[src/rtl/decode_stage.sv]
// decode_stage: MIPS-subset instruction decode with a 32x32 register file,
// write-through bypass from the write-back port, and a registered ID/EX
// boundary with flush/stall control.
module decode_stage (
    input  logic        clk,
    input  logic        rst_n,
    input  logic [31:0] instr,
    input  logic        instr_valid,
    input  logic        stall,
    input  logic        flush,
    input  logic        wb_en,
    input  logic [4:0]  wb_addr,
    input  logic [31:0] wb_data,
    output logic [31:0] data_A,
    output logic [31:0] data_B,
    output logic [31:0] SignExtImm,
    output logic [4:0]  shamt,
    output logic [1:0]  mux_2_flag,
    output logic [3:0]  Alu_function,
    output logic [4:0]  dest_reg,
    output logic        reg_write,
    output logic        ex_valid,
    output logic        illegal
);

    typedef enum logic [3:0] {
        ALU_ADD = 4'd0, ALU_SUB = 4'd1, ALU_AND = 4'd2, ALU_OR  = 4'd3,
        ALU_XOR = 4'd4, ALU_NOR = 4'd5, ALU_SLT = 4'd6, ALU_SLL = 4'd7,
        ALU_SRL = 4'd8, ALU_SRA = 4'd9
    } alu_op_e;

    // Operand-B select encoding seen by Execute.
    localparam logic [1:0] SEL_REG = 2'd0;
    localparam logic [1:0] SEL_IMM = 2'd1;
    localparam logic [1:0] SEL_SHAMT = 2'd2;

    typedef struct packed {
        logic [31:0] data_a;
        logic [31:0] data_b;
        logic [31:0] imm;
        logic [4:0]  shamt;
        logic [1:0]  mux_sel;
        alu_op_e     alu;
        logic [4:0]  dest;
        logic        reg_write;
        logic        valid;
        logic        illegal;
    } id_ex_t;

    // Instruction fields
    logic [5:0]  opcode;
    logic [5:0]  funct;
    logic [4:0]  rs;
    logic [4:0]  rt;
    logic [4:0]  rd;
    logic [15:0] imm16;

    assign opcode = instr[31:26];
    assign rs     = instr[25:21];
    assign rt     = instr[20:16];
    assign rd     = instr[15:11];
    assign funct  = instr[5:0];
    assign imm16  = instr[15:0];

    logic [31:0] rf [32];
    logic [31:0] rs_val;
    logic [31:0] rt_val;

    // Register file write port; entry 0 is never written so it stays zero.
    // NOTE: the register file must clear on reset, so this memory is reset
    // explicitly; memories without that need are better left unreset.
    always_ff @(posedge clk or negedge rst_n) begin
        if (!rst_n) begin
            for (int i = 0; i < 32; i++) rf[i] <= '0;
        end else if (wb_en && (wb_addr != 5'd0)) begin
            // NOTE: sequential state is updated with non-blocking assignments
            // so every flop samples pre-edge values regardless of block order.
            rf[wb_addr] <= wb_data;
        end
    end

    // Read ports with write-through bypass from the write-back port.
    always_comb begin
        if (rs == 5'd0)                      rs_val = '0;
        else if (wb_en && (wb_addr == rs))   rs_val = wb_data;
        else                                 rs_val = rf[rs];
        if (rt == 5'd0)                      rt_val = '0;
        else if (wb_en && (wb_addr == rt))   rt_val = wb_data;
        else                                 rt_val = rf[rt];
    end

    logic    dec_legal;
    logic    dec_zext;
    alu_op_e dec_alu;
    logic [1:0]  dec_sel;
    logic [4:0]  dec_dest;
    logic [31:0] dec_a;
    id_ex_t      dec;

    // Decode opcode/funct into ALU op, operand select and destination.
    always_comb begin
        // NOTE: every output gets a default first so no path leaves a value
        // unassigned, which would otherwise infer a latch.
        dec_legal = 1'b0;
        dec_zext  = 1'b0;
        dec_alu   = ALU_ADD;
        dec_sel   = SEL_REG;
        dec_dest  = rt;
        dec_a     = rs_val;
        unique case (opcode)
            6'h00: begin
                dec_dest  = rd;
                dec_legal = 1'b1;
                case (funct)
                    6'h20, 6'h21: dec_alu = ALU_ADD;
                    6'h22, 6'h23: dec_alu = ALU_SUB;
                    6'h24:        dec_alu = ALU_AND;
                    6'h25:        dec_alu = ALU_OR;
                    6'h26:        dec_alu = ALU_XOR;
                    6'h27:        dec_alu = ALU_NOR;
                    6'h2A:        dec_alu = ALU_SLT;
                    6'h00: begin dec_alu = ALU_SLL; dec_sel = SEL_SHAMT; dec_a = rt_val; end
                    6'h02: begin dec_alu = ALU_SRL; dec_sel = SEL_SHAMT; dec_a = rt_val; end
                    6'h03: begin dec_alu = ALU_SRA; dec_sel = SEL_SHAMT; dec_a = rt_val; end
                    default:      dec_legal = 1'b0;
                endcase
            end
            6'h08, 6'h09: begin dec_legal = 1'b1; dec_alu = ALU_ADD; dec_sel = SEL_IMM; end
            6'h0A:        begin dec_legal = 1'b1; dec_alu = ALU_SLT; dec_sel = SEL_IMM; end
            6'h0C: begin dec_legal = 1'b1; dec_alu = ALU_AND; dec_sel = SEL_IMM; dec_zext = 1'b1; end
            6'h0D: begin dec_legal = 1'b1; dec_alu = ALU_OR;  dec_sel = SEL_IMM; dec_zext = 1'b1; end
            6'h0E: begin dec_legal = 1'b1; dec_alu = ALU_XOR; dec_sel = SEL_IMM; dec_zext = 1'b1; end
            default: ;
        endcase
    end

    // Assemble the bundle that a normal load writes into ID/EX.
    always_comb begin
        dec.data_a    = dec_a;
        dec.data_b    = rt_val;
        dec.imm       = dec_zext ? {16'h0000, imm16} : {{16{imm16[15]}}, imm16};
        dec.shamt     = instr[10:6];
        dec.mux_sel   = dec_sel;
        dec.alu       = dec_alu;
        dec.dest      = dec_dest;
        dec.reg_write = dec_dest != 5'd0;
        dec.valid     = 1'b1;
        dec.illegal   = 1'b0;
    end

    id_ex_t id_ex;

    // ID/EX register: flush beats stall, stall holds, otherwise load or bubble.
    always_ff @(posedge clk or negedge rst_n) begin
        if (!rst_n) begin
            id_ex <= '0;
        end else if (flush) begin
            id_ex <= '0;
        end else if (stall) begin
            id_ex.illegal <= 1'b0;
        end else if (!instr_valid) begin
            id_ex <= '0;
        end else if (!dec_legal) begin
            id_ex         <= '0;
            id_ex.illegal <= 1'b1;
        end else begin
            id_ex <= dec;
        end
    end

    assign data_A       = id_ex.data_a;
    assign data_B       = id_ex.data_b;
    assign SignExtImm   = id_ex.imm;
    assign shamt        = id_ex.shamt;
    assign mux_2_flag   = id_ex.mux_sel;
    assign Alu_function = id_ex.alu;
    assign dest_reg     = id_ex.dest;
    assign reg_write    = id_ex.reg_write;
    assign ex_valid     = id_ex.valid;
    assign illegal      = id_ex.illegal;

endmodule

[config.mk]
export PLATFORM = ihp-sg13g2
export DESIGN_NAME = decode_stage
export DESIGN_NICKNAME = d
export VERILOG_FILES = /design/src/rtl/decode_stage.sv
export SDC_FILE = /design/constraint.sdc
export NUM_CORES = 2
export LEC_CHECK = 0
export BUFFER_PORTS_ARGS = -buffer_cell sg13g2_buf_1
export CORE_MARGIN = 22
export CORE_UTILIZATION = 50
export DETAILED_ROUTE_END_ITERATION = 8
export GPL_TIMING_DRIVEN = 0
export PLACE_DENSITY = 0.66
export SLEW_MARGIN = 20
export SYNTH_ARGS = -nofsm -noshare
export SYNTH_HDL_FRONTEND = slang
export SYNTH_SLANG_ARGS = --single-unit
[constraint.sdc]
create_clock -name clk -period 2 [get_ports clk]
set_clock_uncertainty 0.05 [all_clocks]
set_input_delay 0.5 -clock clk [delete_from_list [all_inputs] [get_ports clk]]
set_output_delay 0.5 -clock clk [all_outputs]
set_load 0.1 [all_outputs]
[ihp-sg13g2_excerpts/config.mk]
# From ihp-sg13g2/config.mk (excerpt)
# The design's config.mk overrides what is set with ?=.
export DONT_USE_CELLS += \
sg13g2_lgcp_1 \
sg13g2_sighold \
sg13g2_slgcp_1 \
sg13g2_dfrbp_2
export IO_PLACER_V ?= Metal2
export IO_PLACER_H ?= Metal3
export CORE_MARGIN ?= 17.5
export PLACE_DENSITY ?= 0.65
export MIN_ROUTING_LAYER    ?= Metal2
export MAX_ROUTING_LAYER    ?= Metal5
[ihp-sg13g2_excerpts/tech.lef]
# From ihp-sg13g2/lef/sg13g2_tech.lef (excerpt)
LAYER Metal2
  TYPE ROUTING ;
  DIRECTION VERTICAL ;
  PITCH 0.48 ;
  WIDTH 0.20 ;
END Metal2
LAYER Metal3
  TYPE ROUTING ;
  DIRECTION HORIZONTAL ;
  PITCH 0.42 ;
  WIDTH 0.20 ;
END Metal3
LAYER Metal4
  TYPE ROUTING ;
  DIRECTION VERTICAL ;
  PITCH 0.48 ;
  WIDTH 0.20 ;
END Metal4
LAYER Metal5
  TYPE ROUTING ;
  DIRECTION HORIZONTAL ;
  PITCH 0.42 ;
  WIDTH 0.20 ;
END Metal5
# From ihp-sg13g2/lef/sg13g2_stdcell.lef (excerpt)
SITE CoreSite
  CLASS CORE ;
  SIZE 0.48 BY 3.78 ;
END CoreSite
[ihp-sg13g2_excerpts/setRC.tcl]
# From ihp-sg13g2/setRC.tcl (excerpt)
# kohm/um and pF/um, for estimates until the routed wires are extracted.
set_layer_rc -layer Metal2 -resistance 2.53519E-03 -capacitance 1.69121E-04
set_layer_rc -layer Metal3 -resistance 1.54329E-03 -capacitance 1.82832E-04
set_layer_rc -layer Metal4 -resistance 6.31424E-04 -capacitance 1.66454E-04
set_layer_rc -layer Metal5 -resistance 6.84051E-04 -capacitance 8.57431E-05
set_wire_rc -signal -resistance 2.07259E-03 -capacitance 1.73072E-04
set_wire_rc -clock -resistance 2.48603E-03 -capacitance 1.44812E-04
[ihp-sg13g2_excerpts/cells.lib]
/* Excerpt of the cell library that the flow read, with its values unchanged. It holds, for a
   selection of cell families, the type with the most instances after synthesis. It also covers part
   of the worst setup path after synthesis. Some of that path's arcs have their delay table, with
   only the index points near the path's slews and loads. Where several tables fit an arc's edges,
   the slowest sets its delay; tables that set no delay on this path are left out. The other tables
   are samples, cut to their first index points. Other cells, attributes and tables are omitted. */
/* ihp-sg13g2/lib/sg13g2_stdcell_typ_1p20V_25C.lib */
library (sg13g2_stdcell_typ_1p20V_25C) {
  delay_model : table_lookup;
  capacitive_load_unit (1,pf);
  leakage_power_unit : "1pW";
  time_unit : "1ns";
  voltage_unit : "1V";
  nom_temperature : 25;
  nom_voltage : 1.2;
  operating_conditions (sg13g2_stdcell_typ_1p20V_25C) {
    process : 1;
    temperature : 25;
    voltage : 1.2;
  }
  lu_table_template (TIMING_DELAY_7x7ds1) {
    variable_1 : input_net_transition;
    variable_2 : total_output_net_capacitance;
  }
  power_lut_template (passive_POWER_7x1ds1) {
    variable_1 : input_transition_time;
  }
  cell (sg13g2_a22oi_1) {
    area : 10.8486;
    pin (Y) {
      direction : "output";
      function : "!((A1*A2)+(B1*B2))";
      max_capacitance : 0.3;
      timing () {
        related_pin : "B1";
        timing_sense : negative_unate;
        timing_type : combinational;
        when : "(A1 * !A2)";
        cell_rise (TIMING_DELAY_7x7ds1) {
          index_1 ("0.0186, 0.0966, 0.174");
          index_2 ("0.001, 0.0234");
          values ( \
            "0.0570122, 0.189285", \
            "0.0875936, 0.225227", \
            "0.108453, 0.259634" \
          );
        }
      }
    }
    pin (A1) {
      direction : "input";
      capacitance : 0.00310361;
    }
    pin (A2) {
      direction : "input";
      capacitance : 0.00309569;
    }
    pin (B1) {
      direction : "input";
      capacitance : 0.00303787;
    }
    pin (B2) {
      direction : "input";
      capacitance : 0.00301539;
    }
  }
  cell (sg13g2_buf_4) {
    area : 14.5152;
    pin (X) {
      direction : "output";
      function : "A";
      max_capacitance : 1.2;
      timing () {
        related_pin : "A";
        timing_sense : positive_unate;
        timing_type : combinational;
        cell_rise (TIMING_DELAY_7x7ds1) {
          index_1 ("0.0186, 0.0966, 0.174");
          index_2 ("0.001, 0.0936, 0.156");
          values ( \
            "0.0708627, 0.146472, 0.190494", \
            "0.112562, 0.189354, 0.233147", \
            "0.142069, 0.221334, 0.264958" \
          );
        }
      }
    }
    pin (A) {
      direction : "input";
      capacitance : 0.00370215;
    }
  }
  cell (sg13g2_dfrbpq_1) {
    area : 48.9888;
    cell_leakage_power : 510.516;
    pin (Q) {
      direction : "output";
      function : "IQ";
      max_capacitance : 0.3;
    }
    pin (CLK) {
      direction : "input";
      capacitance : 0.00276968;
      internal_power () {
        rise_power (passive_POWER_7x1ds1) {
          index_1 ("0.0186, 0.0966, 0.174");
          values ( \
            "0.0110468, 0.0106605, 0.0106869" \
          );
        }
      }
    }
    pin (D) {
      direction : "input";
      capacitance : 0.00141962;
    }
    pin (RESET_B) {
      direction : "input";
      capacitance : 0.00508666;
    }
    ff (IQ,IQN) {
      clear : "RESET_B'";
      clocked_on : "CLK";
      next_state : "D";
    }
  }
  cell (sg13g2_mux2_1) {
    area : 18.144;
    cell_leakage_power : 246.339;
    pin (X) {
      direction : "output";
      function : "(!S*A0)+(S*A1)";
      max_capacitance : 0.3;
      timing () {
        related_pin : "A0";
        timing_sense : positive_unate;
        timing_type : combinational;
        cell_fall (TIMING_DELAY_7x7ds1) {
          index_1 ("0.0186, 0.0966");
          index_2 ("0.001, 0.0234");
          values ( \
            "0.0971854, 0.171616", \
            "0.128783, 0.204304" \
          );
        }
      }
    }
    pin (A0) {
      direction : "input";
      capacitance : 0.00278055;
    }
    pin (A1) {
      direction : "input";
      capacitance : 0.00288461;
    }
    pin (S) {
      direction : "input";
      capacitance : 0.00505031;
    }
  }
  cell (sg13g2_nand3_1) {
    area : 9.072;
    pin (Y) {
      direction : "output";
      function : "!(A*B*C)";
      max_capacitance : 0.3;
      timing () {
        related_pin : "C";
        timing_sense : negative_unate;
        timing_type : combinational;
        cell_fall (TIMING_DELAY_7x7ds1) {
          index_1 ("0.0186, 0.0966, 0.174");
          index_2 ("0.001, 0.0234");
          values ( \
            "0.0571511, 0.192513", \
            "0.0828929, 0.223763", \
            "0.099889, 0.250183" \
          );
        }
      }
    }
    pin (A) {
      direction : "input";
      capacitance : 0.00287977;
    }
    pin (B) {
      direction : "input";
      capacitance : 0.00300949;
    }
    pin (C) {
      direction : "input";
      capacitance : 0.00297917;
    }
  }
  cell (sg13g2_nor2b_1) {
    area : 9.072;
    pin (Y) {
      direction : "output";
      function : "!(A+!B_N)";
      max_capacitance : 0.3;
      timing () {
        related_pin : "B_N";
        timing_sense : positive_unate;
        timing_type : combinational;
        cell_fall (TIMING_DELAY_7x7ds1) {
          index_1 ("0.0186, 0.0966");
          index_2 ("0.001, 0.0234, 0.039");
          values ( \
            "0.0589287, 0.112919, 0.147915", \
            "0.0923238, 0.147495, 0.182569" \
          );
        }
      }
    }
    pin (A) {
      direction : "input";
      capacitance : 0.00292348;
    }
    pin (B_N) {
      direction : "input";
      capacitance : 0.00226593;
    }
  }
  cell (sg13g2_o21ai_1) {
    area : 9.072;
    cell_leakage_power : 126.64;
    pin (Y) {
      direction : "output";
      function : "!((A1+A2)*B1)";
      max_capacitance : 0.3;
    }
    pin (A1) {
      direction : "input";
      capacitance : 0.00337155;
    }
    pin (A2) {
      direction : "input";
      capacitance : 0.0033406;
    }
    pin (B1) {
      direction : "input";
      capacitance : 0.00320963;
    }
  }
}
* Use of the excerpt's cells after synthesis
** Instances and area
- mux2_1 :: number 1250, total area 22680.0 um2
- dfrbpq_1 :: number 1087, total area 53250.8 um2
- o21ai_1 :: number 275, total area 2494.8 um2
- a22oi_1 :: number 163, total area 1768.3 um2
- nand3_1 :: number 107, total area 970.7 um2
- buf_4 :: number 94, total area 1364.4 um2
- nor2b_1 :: number 53, total area 480.8 um2
- other types (31) :: number 1601, total area 25468.7 um2
- total :: number 4630, total area 108478.6 um2

* Slew, load and delay along the worst setup path after synthesis
No wires, ideal clock.
** Start of the path
- Kind :: input port to flip-flop
- Arrival at the input port :: 0.5000 ns
** Arc by arc
- buf_8 :: arc A -> X, edges rise -> rise, slew at the input 0.0000 ns, fanout 6, output load 0.0310 pF, arc delay 0.0586 ns, arrival at the output 0.5586 ns
- buf_4 :: arc A -> X, edges rise -> rise, slew at the input 0.0281 ns, fanout 9, output load 0.0670 pF, arc delay 0.1300 ns, arrival at the output 0.6885 ns
- buf_2 :: arc A -> X, edges rise -> rise, slew at the input 0.0819 ns, fanout 10, output load 0.0983 pF, arc delay 0.2295 ns, arrival at the output 0.9180 ns
- mux4_1 :: arc S0 -> X, edges rise -> fall, slew at the input 0.2082 ns, fanout 1, output load 0.0027 pF, arc delay 0.2741 ns, arrival at the output 1.1922 ns
- mux2_1 :: arc A0 -> X, edges fall -> fall, slew at the input 0.0404 ns, fanout 1, output load 0.0029 pF, arc delay 0.1124 ns, arrival at the output 1.3045 ns
- a22oi_1 :: arc B1 -> Y, edges fall -> rise, slew at the input 0.0354 ns, fanout 1, output load 0.0031 pF, arc delay 0.0761 ns, arrival at the output 1.3806 ns
- nand3_1 :: arc C -> Y, edges rise -> fall, slew at the input 0.0712 ns, fanout 1, output load 0.0022 pF, arc delay 0.0822 ns, arrival at the output 1.4628 ns
- nor2b_1 :: arc B_N -> Y, edges fall -> fall, slew at the input 0.0532 ns, fanout 1, output load 0.0028 pF, arc delay 0.0781 ns, arrival at the output 1.5408 ns
- a21o_1 :: arc A2 -> X, edges fall -> fall, slew at the input 0.0240 ns, fanout 1, output load 0.0014 pF, arc delay 0.1040 ns, arrival at the output 1.6448 ns
** End of the path
- Arrival time :: 1.6448 ns
- Required time :: 1.8311 ns
- Setup slack :: 0.1863 ns

==> flow_summary.ini <==
[clocking]
hold_buffers = 0
numClockSinks = 1087
cts_made_buffers = 185
cts_tree = built
path_clk_slew_ps = 30
cts_buffer_depth = 4
cts-root-buf = buf_16
cts.htree.levels = 5
insertion_delay_ps = 430

[place]
dp_hpwl_um = 329000
io_buffers = 131
postPlaceCellArea_um2 = 114000
pre_cts_ws_ps = -2240
gp_congestion = 0.655

[drt]
wl_metal4_um = 58000
wl_per_cell_um = 73.2
wl_metal2_um = 148000
num_vias = 49500
wl_metal3_um = 186000
first_pass_iters = 7
drtIter0Drc = 6177
ant_nets = 0
drcViolationCount = 0
routed_via_density = 8.80
routed_wl_um = 412000

[timing]
min_period_ps = 2230
finalSetupViolCount = 302
worst_slew_pin_slew_ps = 597
drv_slew = 0
fin_tns_setup_ps = -16800
setup_ws_ps = -229
hold_violations = 0
rsz0062_at_grt = yes
finalCritPeriodShare = 1.11
fmax_mhz = 449
drv_fanout = 3
maxSlewHeadroom = 0.762

[floorplanning]
die_w_um = 510
die_h_um = 510
dieArea_um2 = 260000
taps = 0
start_util = 0.501
core_um2 = 216000
pin_count = 190
rows = 123

[final_layout]
layout-drive-gt1-share = 0.154
nNetsFinal = 5685
num-fill-cells = 10400
regMostFlops = rf
fin_area_um2 = 126000
largest_reg_flops = 992
syn_to_final_growth_pct = 16.1

[worst_setup_path]
start_kind = input pin
crit_arrival_ps = 2480
crit_path_end_kind = flop
crit_path_max_fanout = 8
cp.required_ps = 2250
crit_type = in2reg

[synthesis]
synth_top_area_share = 0.491
synth_area_um2 = 108000
synth_top_area_cell = dfrbpq_1
yosysMostFrequentCell = mux2_1
yosysWarnings = 1
ys_dominant_reg_cell = dfrbpq_1
synth.avg_cell_area_um2 = 23.4
yosysSeqAreaShare = 0.491
yosys-top-cells-area = dfrbpq_1 (49%), mux2_1 (21%), mux4_1 (12%)
syn_inst = 4630
ys_types = 38
synth_commonest_cells = mux2_1 (1,250), dfrbpq_1 (1,087), mux4_1 (354)
synth-seq-cells = 1087
syn_nets = 4705

[min_path]
hp-class = in2reg

[pwr]
leakage_nw = 6740
finalPower_mw = 67.8
peakVddDrop_uv = 13900
power.density_nw_per_um2 = 538

[global_route]
grt_pass1_wl_um = 528000
grt.overflow.total = 0
grt_pass1_vias = 47900
grt_use_total = 0.199
grt_max_degree = 17
antenna_found_initial = 8

[run_status]
status = finished with violations
violations = max-fanout violations, negative setup slack

[run]
drv_cap = 0
[worst max-delay path: stages]
cell,delay (ps)
buf_1,150
nor2_1,260
buf_1,250
buf_1,430
a22oi_1,470
nand3_1,130
nor2b_1,160
a21o_1,130
[stage by stage]
step	hold slack, ps	utilization	cells
after CTS	56.4	0.578	5604
final	158	0.582	5623
after floorplan	222	-	4630
after global placement	219	0.506	4761
after detailed placement	226	0.527	5391
after global routing	66.1	0.582	5622
[kinds of logic after synthesis]
group / share of synthesized area
muxes: 0.333
DFF: 0.491
and+or+nand+nor: 0.0535
AOI/OAI and AO/OA: 0.0589
buffers and inverters: 0.0620
xor gates and xnor gates: 0.00134
[timing repair]
item                                    in CTS  in global routing
endpoints found under the setup margin     125                281
setup buffers                               20                 14
pin swaps                                   43                 36
resized for setup                          433                135
[path summary, 6_finish.rpt]
path / cells after the start / startpoint / slack, ps / end
hold / removal: 2 / flush / 160 / Alu_function[3]
hold reg to reg: 2 / data_B[17] / 230 / data_B[17]
setup / recovery: 8 / instr[24] / -230 / data_A[17]
setup reg to reg: 8 / rf[109] / 330 / data_A[13]
max in group asynchronous: 7 / rst_n / 110 / data_B[12]
min in group asynchronous: 3 / rst_n / 730 / rf[371]
[routing by layer]
| metal | track usage | part of all wire | up-vias |
|---|---|---|---|
| Metal1 | - | - | 20400 |
| Metal2 | 0.374 | 0.36 | 24200 |
| Metal3 | 0.332 | 0.45 | 4092 |
| Metal4 | 0.0692 | 0.14 | 784 |
| Metal5 | 0.0265 | 0.046 | - |
[cells in the final DEF (no fill, tap or decap), drive strengths merged, types with 61 or more instances in the layout]
master and instances:
o21ai 275, dfrbpq 1087, mux4 354, buf 1570, nand3 107, nand2b 91
mux2 1250, a22oi 163, inv 61, nand2 171, a221oi 76, nor2 111
a21oi 100
[layout make-up]
class	instances	area, um^2	area share
Antenna cell	6	32.7	0.000259
Buffer	582	6930	0.0551
Clock buffer	193	8750	0.0695
Clock inverter	1	5.44	0.0000432
Inverter	60	339	0.00269
Multi-Input combinational cell	2899	48600	0.386
Sequential cell	1087	53300	0.423
Timing Repair Buffer	795	7970	0.0633
[power by group]
part | internal, mW | switching [mW] | total (mW)
clock network | 14.0 | 7.24 | 21.3
registers | 34.5 | 2.13 | 36.6
logic | 5.06 | 4.78 | 9.84
total | 53.6 | 14.1 | 67.8
Note: power is estimated with default switching activity, not from simulation.
